`src/rtl/lab54_mavg.sv`:
```
// Moving-average filter: ring-buffer window of DEPTH unsigned samples, running sum and mean.
// Build option LAB54_MAVG_ROUND_EN selects round-half-up for the mean instead of truncation.
module lab54_mavg #(
    parameter int unsigned DATA_W = 8,
    parameter int unsigned DEPTH  = 8,
    localparam int unsigned SUM_W = DATA_W + $clog2(DEPTH)
) (
    input  logic              clk,
    input  logic              rst_n,
    input  logic              clr,
    input  logic              din_valid,
    input  logic [DATA_W-1:0] din,
    output logic              dout_valid,
    output logic [DATA_W-1:0] dout,
    output logic [SUM_W-1:0]  sum,
    output logic              full
);

    localparam int unsigned PTR_W  = $clog2(DEPTH);
    localparam int unsigned FILL_W = PTR_W + 1;
    localparam logic [FILL_W-1:0] FILL_MAX = FILL_W'(DEPTH);
`ifdef LAB54_MAVG_ROUND_EN
    localparam logic [SUM_W-1:0] RND_BIAS = SUM_W'(DEPTH / 2);
`else
    localparam logic [SUM_W-1:0] RND_BIAS = '0;
`endif

    logic [DATA_W-1:0] ring [DEPTH];
    logic [PTR_W-1:0]  wptr, wptr_n;
    logic [FILL_W-1:0] fill, fill_n;
    logic [SUM_W-1:0]  acc, acc_n;
    logic [SUM_W-1:0]  sum_n;
    logic [DATA_W-1:0] dout_n;
    logic              dout_valid_n;
    logic              full_n;
    logic              accept;

    // Next-state: oldest sample leaves the sum as the new one enters
    always_comb begin
        accept       = din_valid && !clr;
        wptr_n       = wptr;
        fill_n       = fill;
        acc_n        = acc;
        sum_n        = sum;
        dout_n       = dout;
        dout_valid_n = 1'b0;
        full_n       = full;
        if (accept) begin
            acc_n        = acc + SUM_W'(din) - SUM_W'(ring[wptr]);
            wptr_n       = wptr + PTR_W'(1);
            fill_n       = (fill == FILL_MAX) ? fill : fill + FILL_W'(1);
            sum_n        = acc_n;
            dout_n       = DATA_W'((acc_n + RND_BIAS) >> PTR_W);
            dout_valid_n = (fill_n == FILL_MAX);
            full_n       = (fill_n == FILL_MAX);
        end
    end

    // State and output registers; flush clears everything, including the window
    always_ff @(posedge clk or negedge rst_n) begin
        if (!rst_n) begin
            for (int i = 0; i < int'(DEPTH); i++) ring[i] <= '0;
            wptr       <= '0;
            fill       <= '0;
            acc        <= '0;
            sum        <= '0;
            dout       <= '0;
            dout_valid <= 1'b0;
            full       <= 1'b0;
        end else if (clr) begin
            for (int i = 0; i < int'(DEPTH); i++) ring[i] <= '0;
            wptr       <= '0;
            fill       <= '0;
            acc        <= '0;
            sum        <= '0;
            dout       <= '0;
            dout_valid <= 1'b0;
            full       <= 1'b0;
        end else begin
            if (accept) ring[wptr] <= din;
            wptr       <= wptr_n;
            fill       <= fill_n;
            acc        <= acc_n;
            sum        <= sum_n;
            dout       <= dout_n;
            dout_valid <= dout_valid_n;
            full       <= full_n;
        end
    end

endmodule

```
`config.mk`:
```
export PLATFORM = asap7
export DESIGN_NAME = lab54_mavg
export DESIGN_NICKNAME = d
export VERILOG_FILES = /design/src/rtl/lab54_mavg.sv
export SDC_FILE = /design/constraint.sdc
export NUM_CORES = 1
export LEC_CHECK = 0
export BUFFER_PORTS_ARGS = -buffer_cell BUFx4_ASAP7_75t_R
export CAP_MARGIN = 20
export CORE_ASPECT_RATIO = 1.5
export CORE_MARGIN = 2
export CORE_UTILIZATION = 40
export CORNER = BC
export DETAILED_ROUTE_END_ITERATION = 6
export GPL_TIMING_DRIVEN = 0
export PLACE_DENSITY = 0.6
export SLEW_MARGIN = 0
export SYNTH_ARGS = -nofsm -noshare
export SYNTH_HDL_FRONTEND = slang
export SYNTH_SLANG_ARGS = --single-unit
```
`constraint.sdc`:
```
# times in ps, capacitances in fF
create_clock -name clk -period 433 [get_ports clk]
set_input_delay 86.6 -clock clk [delete_from_list [all_inputs] [get_ports clk]]
set_output_delay 86.6 -clock clk [all_outputs]
set_load 10 [all_outputs]
```
==> impl_metrics.json, run 1 <==
{
  "final_antenna_net_count": 0,
  "timing.rr.end": "dout[6]$_DFFE_PN0P_",
  "cts_tree": "built",
  "yosysWarnings": 1,
  "dp_hpwl_mm": 1.27,
  "gr-usage-all-layers_pct": 6.69,
  "fin_total_pwr_mw": 1.04,
  "crit_path_end_kind": "flip-flop",
  "drive_gt1_share_pct": 41.9,
  "syn_inst": 503,
  "vias": 5205,
  "drt_pre_antenna_iters": 4,
  "die_area_um2": 309,
  "pre_cts_slack_ps": -34.6,
  "synthesis.area_um2": 73.1,
  "drc_errors": 0,
  "ir_worst_vdd_uv": 8430,
  "clock.fmax_mhz": 2370,
  "crit_fanout": 10,
  "overflow": 0,
  "clk_latency_ps": 50,
  "worstPathArrival_ps": 458,
  "worstRegToRegCells": 14,
  "drv_slew": 0,
  "setup_ws_ps": 10.3,
  "min_path_cells": 1,
  "r2r_setup_slack_ps": 10,
  "std_cell_rows": 60,
  "start_kind": "flip-flop",
  "fin_crit_sh_pct": 97.6,
  "first_global_vias": 4787,
  "worst_slew_pin_slew_ps": 192,
  "drtIter0Drc": 176,
  "min_period_ps": 423,
  "hold_path_class": "reg2reg",
  "stdcell_count": 760,
  "ios": 33,
  "numClockSinks": 84,
  "dp_cells": 738,
  "hold_viol_final": 0,
  "clkTransAtPathRegs_ps": 22,
  "die_w_um": 15.0,
  "setup_violations": 0,
  "routedWlPerCell_um": 2.29,
  "via_per_inst": 6.85,
  "hold_slack_ps": 39.5,
  "grt_max_degree": 85,
  "routed_wl_mm": 1.74,
  "drv_cap": 0,
  "avgSynthCellArea_um2": 0.145,
  "dieHeight_um": 20.6,
  "core_area_um2": 178,
  "diodes": 0,
  "place.gp.congestion": 0.581,
  "worst_clock_skew_ps": 4.12,
  "port_buffers": 32,
  "max-clock-path-buffers": 2,
  "start_util_pct": 41.2,
  "hold_path_startpoint": "full$_DFFE_PN0P_",
  "max-slew-margin-rel_pct": 39.9,
  "ys_seq_area_share_pct": 43.5,
  "root_buffer": "BUFx4",
  "synth.distinct_cells": 32,
  "cp_data_required_time_ps": 468,
  "grt_first_pass_wirelength_mm": 2.67,
  "reg2reg_from": "wptr[0]$_DFFE_PN0P_",
  "p_leak_nw": 45.6,
  "grt_setup_unrepaired": "false",
  "outcome": "finished clean",
  "critical_path_class": "reg2reg",
  "area_delta_synth_final_pct": 18.3,
  "cts_buffers": 9,
  "htree_levels": 3,
  "powerDensity_nw_per_um2": 12000,
  "synth-seq-cells": 84,
  "hold_path_end": "full$_DFFE_PN0P_",
  "final_nets": 656
}
## final cells by class
type	count	area, um^2
timing repair buffer	41	4.05
clock buffer	13	1.69
fill	924	91.0
tap	120	3.50
multi-input combinational	337	36.2
sequential	84	31.8
inverter	34	1.57
clock inverter	2	0.175
tie	84	3.67
buffer	45	3.81
## flip-flops by register name, indices dropped and copies added, names as in the netlist
register	cells
fill	4
sum	3
dout_valid	1
ring	64
full	1
wptr	3
dout	8
## cell usage in the layout (no fill, tap or decap), drive strengths merged, types with 5 or more instances in the layout
master	count
BUF	99
DFFASRHQN	84
TIEHI	84
NAND2	81
OA211	73
INV	36
AND2	27
AO21	23
OA21	22
OR3	14
NOR2	13
AND3	12
XNOR2	11
AOI21	9
FA	8
OA22	7
OAI21	6
OR2	6
XOR2	5
MAJ	5
## worst max path at each step
stage	cells after the start	endpoint	startpoint	slack [ps]
2_1_floorplan	19	dout[7]$_DFFE_PN0P_	wptr[1]$_DFFE_PN0P_	5
3_3_place_gp	15	dout[7]$_DFFE_PN0P_	wptr[0]$_DFFE_PN0P_	-30
3_5_place_dp	19	dout[7]$_DFFE_PN0P_	wptr[1]$_DFFE_PN0P_	-35
4_1_cts	19	dout[7]$_DFFE_PN0P_	wptr[2]$_DFFE_PN0P_	4
5_1_grt	14	dout[6]$_DFFE_PN0P_	wptr[0]$_DFFE_PN0P_	0.5
6_report	14	dout[6]$_DFFE_PN0P_	wptr[0]$_DFFE_PN0P_	10
## report_power, final
group	switching [mW]	internal, mW	leakage, nW
clock network	0.104	0.102	1.54
registers	0.0261	0.209	8.57
logic	0.313	0.287	35.5
total	0.444	0.598	45.6
## through the flow
stage               TNS (ps)  util, %  cell area (um^2)
floorplan                  0        -              76.8
global placement       -66.3     47.0              83.5
detailed placement     -81.6     47.0              83.5
CTS                        0     48.7              86.5
global route               0     48.7              86.6
finish                     0     48.7              86.6
## cells by family (layout without fill, tap and decap cells)
family	after synthesis	count (layout)	share of synthesized area [%]
compound gates	152	152	23.9
xor+xnor	16	16	3.51
fa+ha+maj	13	13	3.13
buf+inv	81	135	7.10
flops	84	84	43.5
other cells	1	84	0.0598
simple gates	156	156	18.8
## synthesized netlist by cell type (all sizes together)
library cell | n | share of area, %
AO221 | 2 | 0.40
OR3 | 14 | 1.7
OA211 | 73 | 12
NOR2 | 13 | 1.6
AO31 | 1 | 0.32
AOI22 | 1 | 0.20
NAND2 | 81 | 9.7
OR4 | 2 | 0.28
FA | 8 | 2.2
AOI21 | 9 | 1.4
OA21 | 22 | 3.1
MAJ | 5 | 0.90
DFFASRHQN | 84 | 44
INV | 34 | 2.1
XOR2 | 5 | 1.1
AO21 | 23 | 2.8
BUF | 47 | 5.0
AO32 | 1 | 0.16
NAND3 | 1 | 0.22
TIEHI | 1 | 0.060
OA222 | 3 | 0.72
OA22 | 7 | 1.4
OR2 | 6 | 0.72
OAI21 | 6 | 0.96
AND2 | 27 | 3.2
OAI22 | 4 | 0.80
XNOR2 | 11 | 2.4
AND3 | 12 | 1.4
## timing repair
action / 4_1_cts / 5_1_grt
hold buffers: 0 / 0
setup endpoints to repair: 4 / 3
cloned: 0 / 0
gates resized for setup: 13 / 0
pin swaps: 7 / 3
setup buffers: 7 / 2
## critical path: stages (launching register included)
cell	delay [ps]
DFFASRHQNx1	53
BUFx2	33
NAND2x2	26
OA22x2	20
OA211x2	20
NOR2x1	11
FAx1	69
XOR2x2	42
NAND2x1	9
OR3x1	20
AO21x2	21
AO31x2	14
OA211x2	28
OR4x1	29
NAND2x1	8
## per-layer routing
| layer | vias to the layer above | GRT usage (%) | routed length (um) |
|---|---|---|---|
| M3 | 272 | 15.2 | 965 |
| M1 | 1884 | - | - |
| M6 | 0 | 0 | 0 |
| M2 | 3022 | 14.2 | 620 |
| M5 | 0 | 1.41 | 28 |
| M4 | 27 | 1.32 | 124 |
| M7 | - | 0 | 0 |
Note: power is estimated with default switching activity, not from simulation.
==> run 2: changes to the inputs <==
--- a/config.mk
+++ b/config.mk
@@ -8,12 +8,13 @@
 export BUFFER_PORTS_ARGS = -buffer_cell BUFx4_ASAP7_75t_R
 export CAP_MARGIN = 20
 export CORE_ASPECT_RATIO = 1.5
-export CORE_MARGIN = 2
-export CORE_UTILIZATION = 40
+export CORE_MARGIN = 0.5
+export CORE_UTILIZATION = 55
 export CORNER = BC
+export CTS_CLUSTER_DIAMETER = 8
 export DETAILED_ROUTE_END_ITERATION = 6
 export GPL_TIMING_DRIVEN = 0
-export PLACE_DENSITY = 0.6
+export PLACE_DENSITY = 0.77
 export SLEW_MARGIN = 0
 export SYNTH_ARGS = -nofsm -noshare
 export SYNTH_HDL_FRONTEND = slang
==> run 2 against run 1 <==
Compared with the run above:
- final area rose by 0.35%
- sequential cell count did not move
- total power rose by 1.5%
- clock power rose by 4%
- fmax fell by 0.44%
- routed wire length fell by 9.6%
- die area fell by 49%
- critical endpoint is now dout[7]$_DFFE_PN0P_
==> impl_metrics.json, run 2 (synthesized netlist as in run 1, its figures left out) <==
{
  "outcome": "finished clean",
  "cp_data_required_time_ps": 467,
  "design_area_um2": 86.9,
  "drive_gt1_share_pct": 42.6,
  "start_util_pct": 55.8,
  "htree_levels": 3,
  "max-slew-margin-rel_pct": 23.8,
  "std_cell_rows": 52,
  "grt.busiest_layer": "M3",
  "crit_path_end_kind": "flip-flop",
  "core_area_um2": 131,
  "hold_path_class": "reg2reg",
  "slowest_delay_ps": 55,
  "ios": 33,
  "pre_cts_slack_ps": -32.2,
  "dp_cells": 722,
  "place.gp.congestion": 0.559,
  "first_global_vias": 4819,
  "worst_slew_pin_slew_ps": 244,
  "vias": 5194,
  "drtIter0Drc": 107,
  "p_leak_nw": 46.5,
  "port_buffers": 32,
  "min_period_ps": 425,
  "die_w_um": 10.4,
  "worstPathArrival_ps": 458,
  "min_path_cells": 1,
  "final_antenna_net_count": 0,
  "crit_slowest_cell": "DFFASRHQNx1",
  "cts_buffers": 9,
  "placed_area_um2": 83.1,
  "hold_path_startpoint": "full$_DFFE_PN0P_",
  "critical_path_class": "reg2reg",
  "crit_path_cell_trace": "BUFx3 > NAND2x2 > OA21x2 > OA21x2 > OA21x2 > AOI21x1 > FAx1 > INVx1 > FAx1 > MAJx2 > AO221x1 > AO21x1 > MAJx2 > OAI21x1 > OR4x1 > AO21x1 > XNOR2x2 > AND2x2",
  "root_buffer": "BUFx4",
  "final_nets": 663,
  "reg2reg_from": "wptr[0]$_DFFE_PN0P_",
  "numClockSinks": 84,
  "drc_errors": 0,
  "clk_latency_ps": 49,
  "crit_top_cell": "OA21x2",
  "area_delta_synth_final_pct": 18.8,
  "powerDensity_nw_per_um2": 12200,
  "via_per_inst": 6.91,
  "postLayoutCoreUtil_pct": 66.2,
  "worst_clock_skew_ps": 4.29,
  "drt_pre_antenna_iters": 4,
  "fin_crit_sh_pct": 98.0,
  "max-clock-path-buffers": 2,
  "gr-usage-all-layers_pct": 12.5,
  "mostFrequentLayoutCells": "84 x DFFASRHQNx1, 84 x TIEHIx1, 78 x NAND2x1",
  "overflow": 0,
  "top_register": "ring",
  "worstRegToRegCells": 18,
  "start_kind": "flip-flop",
  "use_m2_pct": 26.1,
  "drv_cap": 0,
  "cts_tree": "built",
  "grt_first_pass_wirelength_mm": 2.46,
  "ir_worst_vdd_uv": 6040,
  "routed_wl_mm": 1.57,
  "reg_top3": "ring (64), dout (8), fill (4)",
  "diodes": 0,
  "grtUsagem3_pct": 28.9,
  "hold_path_end": "full$_DFFE_PN0P_",
  "die_area_um2": 158,
  "clkTransAtPathRegs_ps": 19,
  "setup_ws_ps": 8.48,
  "r2r_setup_slack_ps": 8,
  "routedWlPerCell_um": 2.09,
  "largest_register_ffs": 64,
  "dieHeight_um": 15.1,
  "hold_slack_ps": 38.7,
  "stdcell_count": 752,
  "hold_viol_final": 0,
  "m4_usage_pct": 2.15,
  "grt_max_degree": 85,
  "clock.fmax_mhz": 2360,
  "timing.rr.end": "dout[7]$_DFFE_PN0P_",
  "setup_violations": 0,
  "crit_fanout": 5,
  "dp_hpwl_mm": 1.14,
  "drv_slew": 0
}
-- run 2: how the worst max path moves through the flow --
stage / slack, ps / endpoint / from / cells past startpoint
after floorplan: 5 / dout[7]$_DFFE_PN0P_ / wptr[1]$_DFFE_PN0P_ / 19
after global placement: -27 / dout[7]$_DFFE_PN0P_ / wptr[0]$_DFFE_PN0P_ / 15
after detailed placement: -32 / dout[7]$_DFFE_PN0P_ / wptr[1]$_DFFE_PN0P_ / 19
after CTS: -3 / dout[7]$_DFFE_PN0P_ / wptr[1]$_DFFE_PN0P_ / 19
after global routing: -0.9 / dout[7]$_DFFE_PN0P_ / wptr[0]$_DFFE_PN0P_ / 18
final: 8 / dout[7]$_DFFE_PN0P_ / wptr[0]$_DFFE_PN0P_ / 18
-- run 2: power by group --
| group | leakage (nW) | switching (mW) | internal [mW] |
|---|---|---|---|
| logic | 36.2 | 0.313 | 0.293 |
| clock network | 1.69 | 0.101 | 0.114 |
| registers | 8.57 | 0.0265 | 0.209 |
| total | 46.5 | 0.441 | 0.616 |
-- run 2: final cells by class --
cell class	count	area [um^2]
buffer	44	3.65
clock buffer	15	1.94
clock inverter	1	0.102
fill	739	44.3
inverter	34	1.57
multi-input combinational	337	36.3
sequential	84	31.8
tap	104	3.03
tie	84	3.67
timing repair buffer	49	4.75
-- run 2: per-layer routing --
layer	part of all wire [%]	wire length (um)	up-vias
M3	57	896	329
M2	31	487	2933
M4	9.9	156	32
M5	2.0	32	0
M7	0	0	-
M6	0	0	0
M1	-	-	1900
-- run 2: critical path, delay by kind of cell, from the launching register on --
family / cells / cell delay, ps
flops: 1 / 55
buf+inv: 2 / 40
simple gates: 3 / 51
xor+xnor: 1 / 21
compound gates: 8 / 126
fa+ha+maj: 4 / 115
-- run 2: through the flow --
| step | setup TNS [ps] | total power [mW] |
|---|---|---|
| 2_1_floorplan | 0 | 0.728 |
| 6_report | 0 | 1.06 |
| 3_5_place_dp | -69.7 | 0.820 |
| 3_3_place_gp | -56.9 | 0.814 |
| 5_1_grt | -0.858 | 1.09 |
| 4_1_cts | -2.60 | 1.05 |
-- run 2: what timing repair did --
action | CTS | global route
setup buffers | 6 | 11
gates resized for setup | 4 | 11
hold buffers | 0 | 0
pin swaps | 5 | 8
setup endpoints to repair | 4 | 3
==> run 3: changes to the inputs <==
--- a/config.mk
+++ b/config.mk
@@ -5,6 +5,7 @@
 export SDC_FILE = /design/constraint.sdc
 export NUM_CORES = 1
 export LEC_CHECK = 0
+export ABC_AREA = 1
 export BUFFER_PORTS_ARGS = -buffer_cell BUFx4_ASAP7_75t_R
 export CAP_MARGIN = 20
 export CORE_ASPECT_RATIO = 1.5
@@ -12,6 +13,7 @@
 export CORE_UTILIZATION = 55
 export CORNER = BC
 export CTS_CLUSTER_DIAMETER = 8
+export CTS_CLUSTER_SIZE = 20
 export DETAILED_ROUTE_END_ITERATION = 6
 export GPL_TIMING_DRIVEN = 0
 export PLACE_DENSITY = 0.77
==> run 3 against run 2 <==
Compared with the run above:
- routed wire length down 6.4%
- critical path depth stayed put
- worst setup slack improved by 3.1 ps
- final area shrank 7.3%
- via count shrank 3.8%
- clock skew fell by 0.73 ps
- global-route usage is essentially flat
- fmax rose by 0.73%
- largest power group unchanged
==> impl_metrics.json, run 3 <==
{
  "outcome": "finished clean",
  "cp_data_required_time_ps": 468,
  "drive_gt1_share_pct": 21.6,
  "setup_violations": 0,
  "overflow": 0,
  "die_area_um2": 149,
  "cts_tree": "built",
  "htree_levels": 3,
  "cts_buffers": 9,
  "crit_fanout": 10,
  "fin_total_pwr_uw": 915,
  "powerDensity_nw_per_um2": 11400,
  "root_buffer": "BUFx4",
  "core_area_um2": 122,
  "std_cell_rows": 50,
  "synthFlopType": "DFFASRHQNx1",
  "grt_setup_unrepaired": "false",
  "dp_hpwl_mm": 1.12,
  "hold_path_class": "reg2reg",
  "start_kind": "flip-flop",
  "drtIter0Drc": 131,
  "clock.fmax_mhz": 2370,
  "reg_top3": "ring (64), dout (8), fill (4)",
  "grt_max_degree": 85,
  "ir_worst_vdd_uv": 4630,
  "crit_slowest_cell": "DFFASRHQNx1",
  "synth.distinct_cells": 30,
  "crit_path_cell_trace": "INVx2 > NOR2x1 > BUFx2 > AO22x1 > OA21x2 > AO21x1 > FAx1 > INVx1 > FAx1 > INVx1 > NOR2x1 > OA21x2 > AO21x1 > AO21x1 > NAND2x1 > OA21x2 > OAI21x1 > OAI22x1",
  "diodes": 0,
  "ys_top_cells_by_area": "DFFASRHQNx1 46%, AO32x1 11%, INVx1 7.0%",
  "start_util_pct": 56.3,
  "min_period_ps": 421,
  "drv_slew": 0,
  "max-clock-path-buffers": 2,
  "via_per_inst": 6.93,
  "final_antenna_net_count": 0,
  "max-slew-margin-rel_pct": 38.0,
  "crit_path_end_kind": "flip-flop",
  "pre_cts_slack_ps": -20.2,
  "fin_crit_sh_pct": 97.3,
  "final_nets": 637,
  "critical_path_buf_inv_count": 4,
  "routedWlPerCell_um": 2.04,
  "worst_path_dominant_cell_family": "compound AO/OA/AOI/OAI gates",
  "area_delta_synth_final_pct": 16.8,
  "dieHeight_um": 14.7,
  "avgSynthCellArea_um2": 0.141,
  "synth-seq-cells": 84,
  "design_area_um2": 80.6,
  "mostFrequentLayoutCells": "110 x INVx1, 84 x DFFASRHQNx1, 84 x TIEHIx1",
  "ys_seq_area_share_pct": 46.1,
  "tns_ps": 0,
  "syn_inst": 490,
  "top_register": "ring",
  "placed_area_um2": 78.7,
  "critical_path_class": "reg2reg",
  "synth_top_area_cell": "DFFASRHQNx1",
  "setup_ws_ps": 11.5,
  "wl_m2_um": 429,
  "hold_buffers": 0,
  "final_common_cell": "INVx1",
  "place.gp.congestion": 0.584,
  "gr-usage-all-layers_pct": 12.6,
  "drc_errors": 0,
  "clk_latency_ps": 48,
  "slowest_delay_ps": 58,
  "wl_m3_um": 849,
  "largest_register_ffs": 64,
  "worstPathArrival_ps": 457,
  "hold_slack_ps": 44.9,
  "drt_pre_antenna_iters": 4,
  "ios": 33,
  "port_buffers": 31,
  "vias": 4996,
  "grt_first_pass_wirelength_mm": 2.30,
  "synth_common_cells": "111 x INVx1, 84 x DFFASRHQNx1, 68 x AO32x1, 31 x BUFx2, 27 x NOR2x1",
  "numClockSinks": 84,
  "p_leak_nw": 36.8,
  "yosysWarnings": 1,
  "synthesis.area_um2": 69.0,
  "hold_viol_final": 0,
  "drv_cap": 0,
  "worst_slew_pin_slew_ps": 198,
  "routed_wl_mm": 1.47,
  "worst_clock_skew_ps": 3.56,
  "die_w_um": 10.1,
  "yosysMostFrequentCell": "INVx1",
  "synthArstFlopShare_pct": 100,
  "first_global_vias": 4619,
  "wl_m4_um": 153,
  "synth_top_area_share_pct": 46.1,
  "clkTransAtPathRegs_ps": 19
}
==> run 3: final timing paths <==
check / start / to / slack [ps] / cells past startpoint
min in group asynchronous: rst_n / fill[1]$_DFFE_PN0P_ / 52 / 1
max reg2reg: wptr[0]$_DFFE_PN0P_ / dout[7]$_DFFE_PN0P_ / 12 / 18
min reg2reg: dout[7]$_DFFE_PN0P_ / dout[7]$_DFFE_PN0P_ / 45 / 1
min: dout[7]$_DFFE_PN0P_ / dout[7]$_DFFE_PN0P_ / 45 / 1
max: wptr[0]$_DFFE_PN0P_ / dout[7]$_DFFE_PN0P_ / 12 / 18
max in group asynchronous: rst_n / ring[60]$_DFFE_PN0P_ / 321 / 1
==> run 3: metal layers <==
metal	vias to the layer above	part of all wire [%]	GRT usage [%]
M1	1829	-	-
M2	2773	29	25.6
M3	371	58	29.5
M4	23	10	2.09
M5	0	2.6	3.32
M6	0	0	0
M7	-	0	0
==> run 3: per-stage QoR <==
| step | util [%] | instances |
|---|---|---|
| after floorplan | - | 573 |
| after global placement | 64.3 | 704 |
| after detailed placement | 64.3 | 704 |
| after CTS | 65.7 | 720 |
| after global routing | 65.8 | 721 |
| final | 65.8 | 721 |
==> run 3: layout make-up <==
cell class                 count  area, um^2
buffer                        33        2.54
clock buffer                  12        1.40
clock inverter                 3       0.248
fill                         625        41.9
inverter                     115        5.10
multi-input combinational    257        29.5
sequential                    84        31.8
tap                          100        2.92
tie                           84        3.67
timing repair buffer          33        3.34
==> run 3: cells by family (layout without fill, tap and decap cells) <==
logic type / Yosys count / in the layout / share of synthesized area [%]
buf+inv: 148 / 196 / 11.0
xor+xnor: 12 / 12 / 2.83
other cells: 1 / 84 / 0.0634
flops: 84 / 84 / 46.1
simple gates: 70 / 70 / 9.32
fa+ha+maj: 9 / 9 / 2.56
compound gates: 166 / 166 / 28.1
==> run 3: repair_timing <==
action	in CTS	in global routing
gates resized for setup	0	2
hold endpoints to repair	0	0
pin swaps	1	0
setup buffers	1	1
setup endpoints to repair	2	1
==> run 3: report_power, final <==
part / switching, mW / internal (mW)
clock: 0.0994 / 0.0825
sequential: 0.0228 / 0.205
combinational: 0.285 / 0.221
total: 0.407 / 0.509
==> run 3: worst register-to-register path, delay by kind of cell (launching register included) <==
| kind | cells | stage delay, ps |
|---|---|---|
| AOI/OAI and AO/OA | 9 | 165 |
| buffers and inverters | 4 | 82 |
| DFF | 1 | 58 |
| adders and majority gates | 2 | 57 |
| and+or+nand+nor | 3 | 48 |
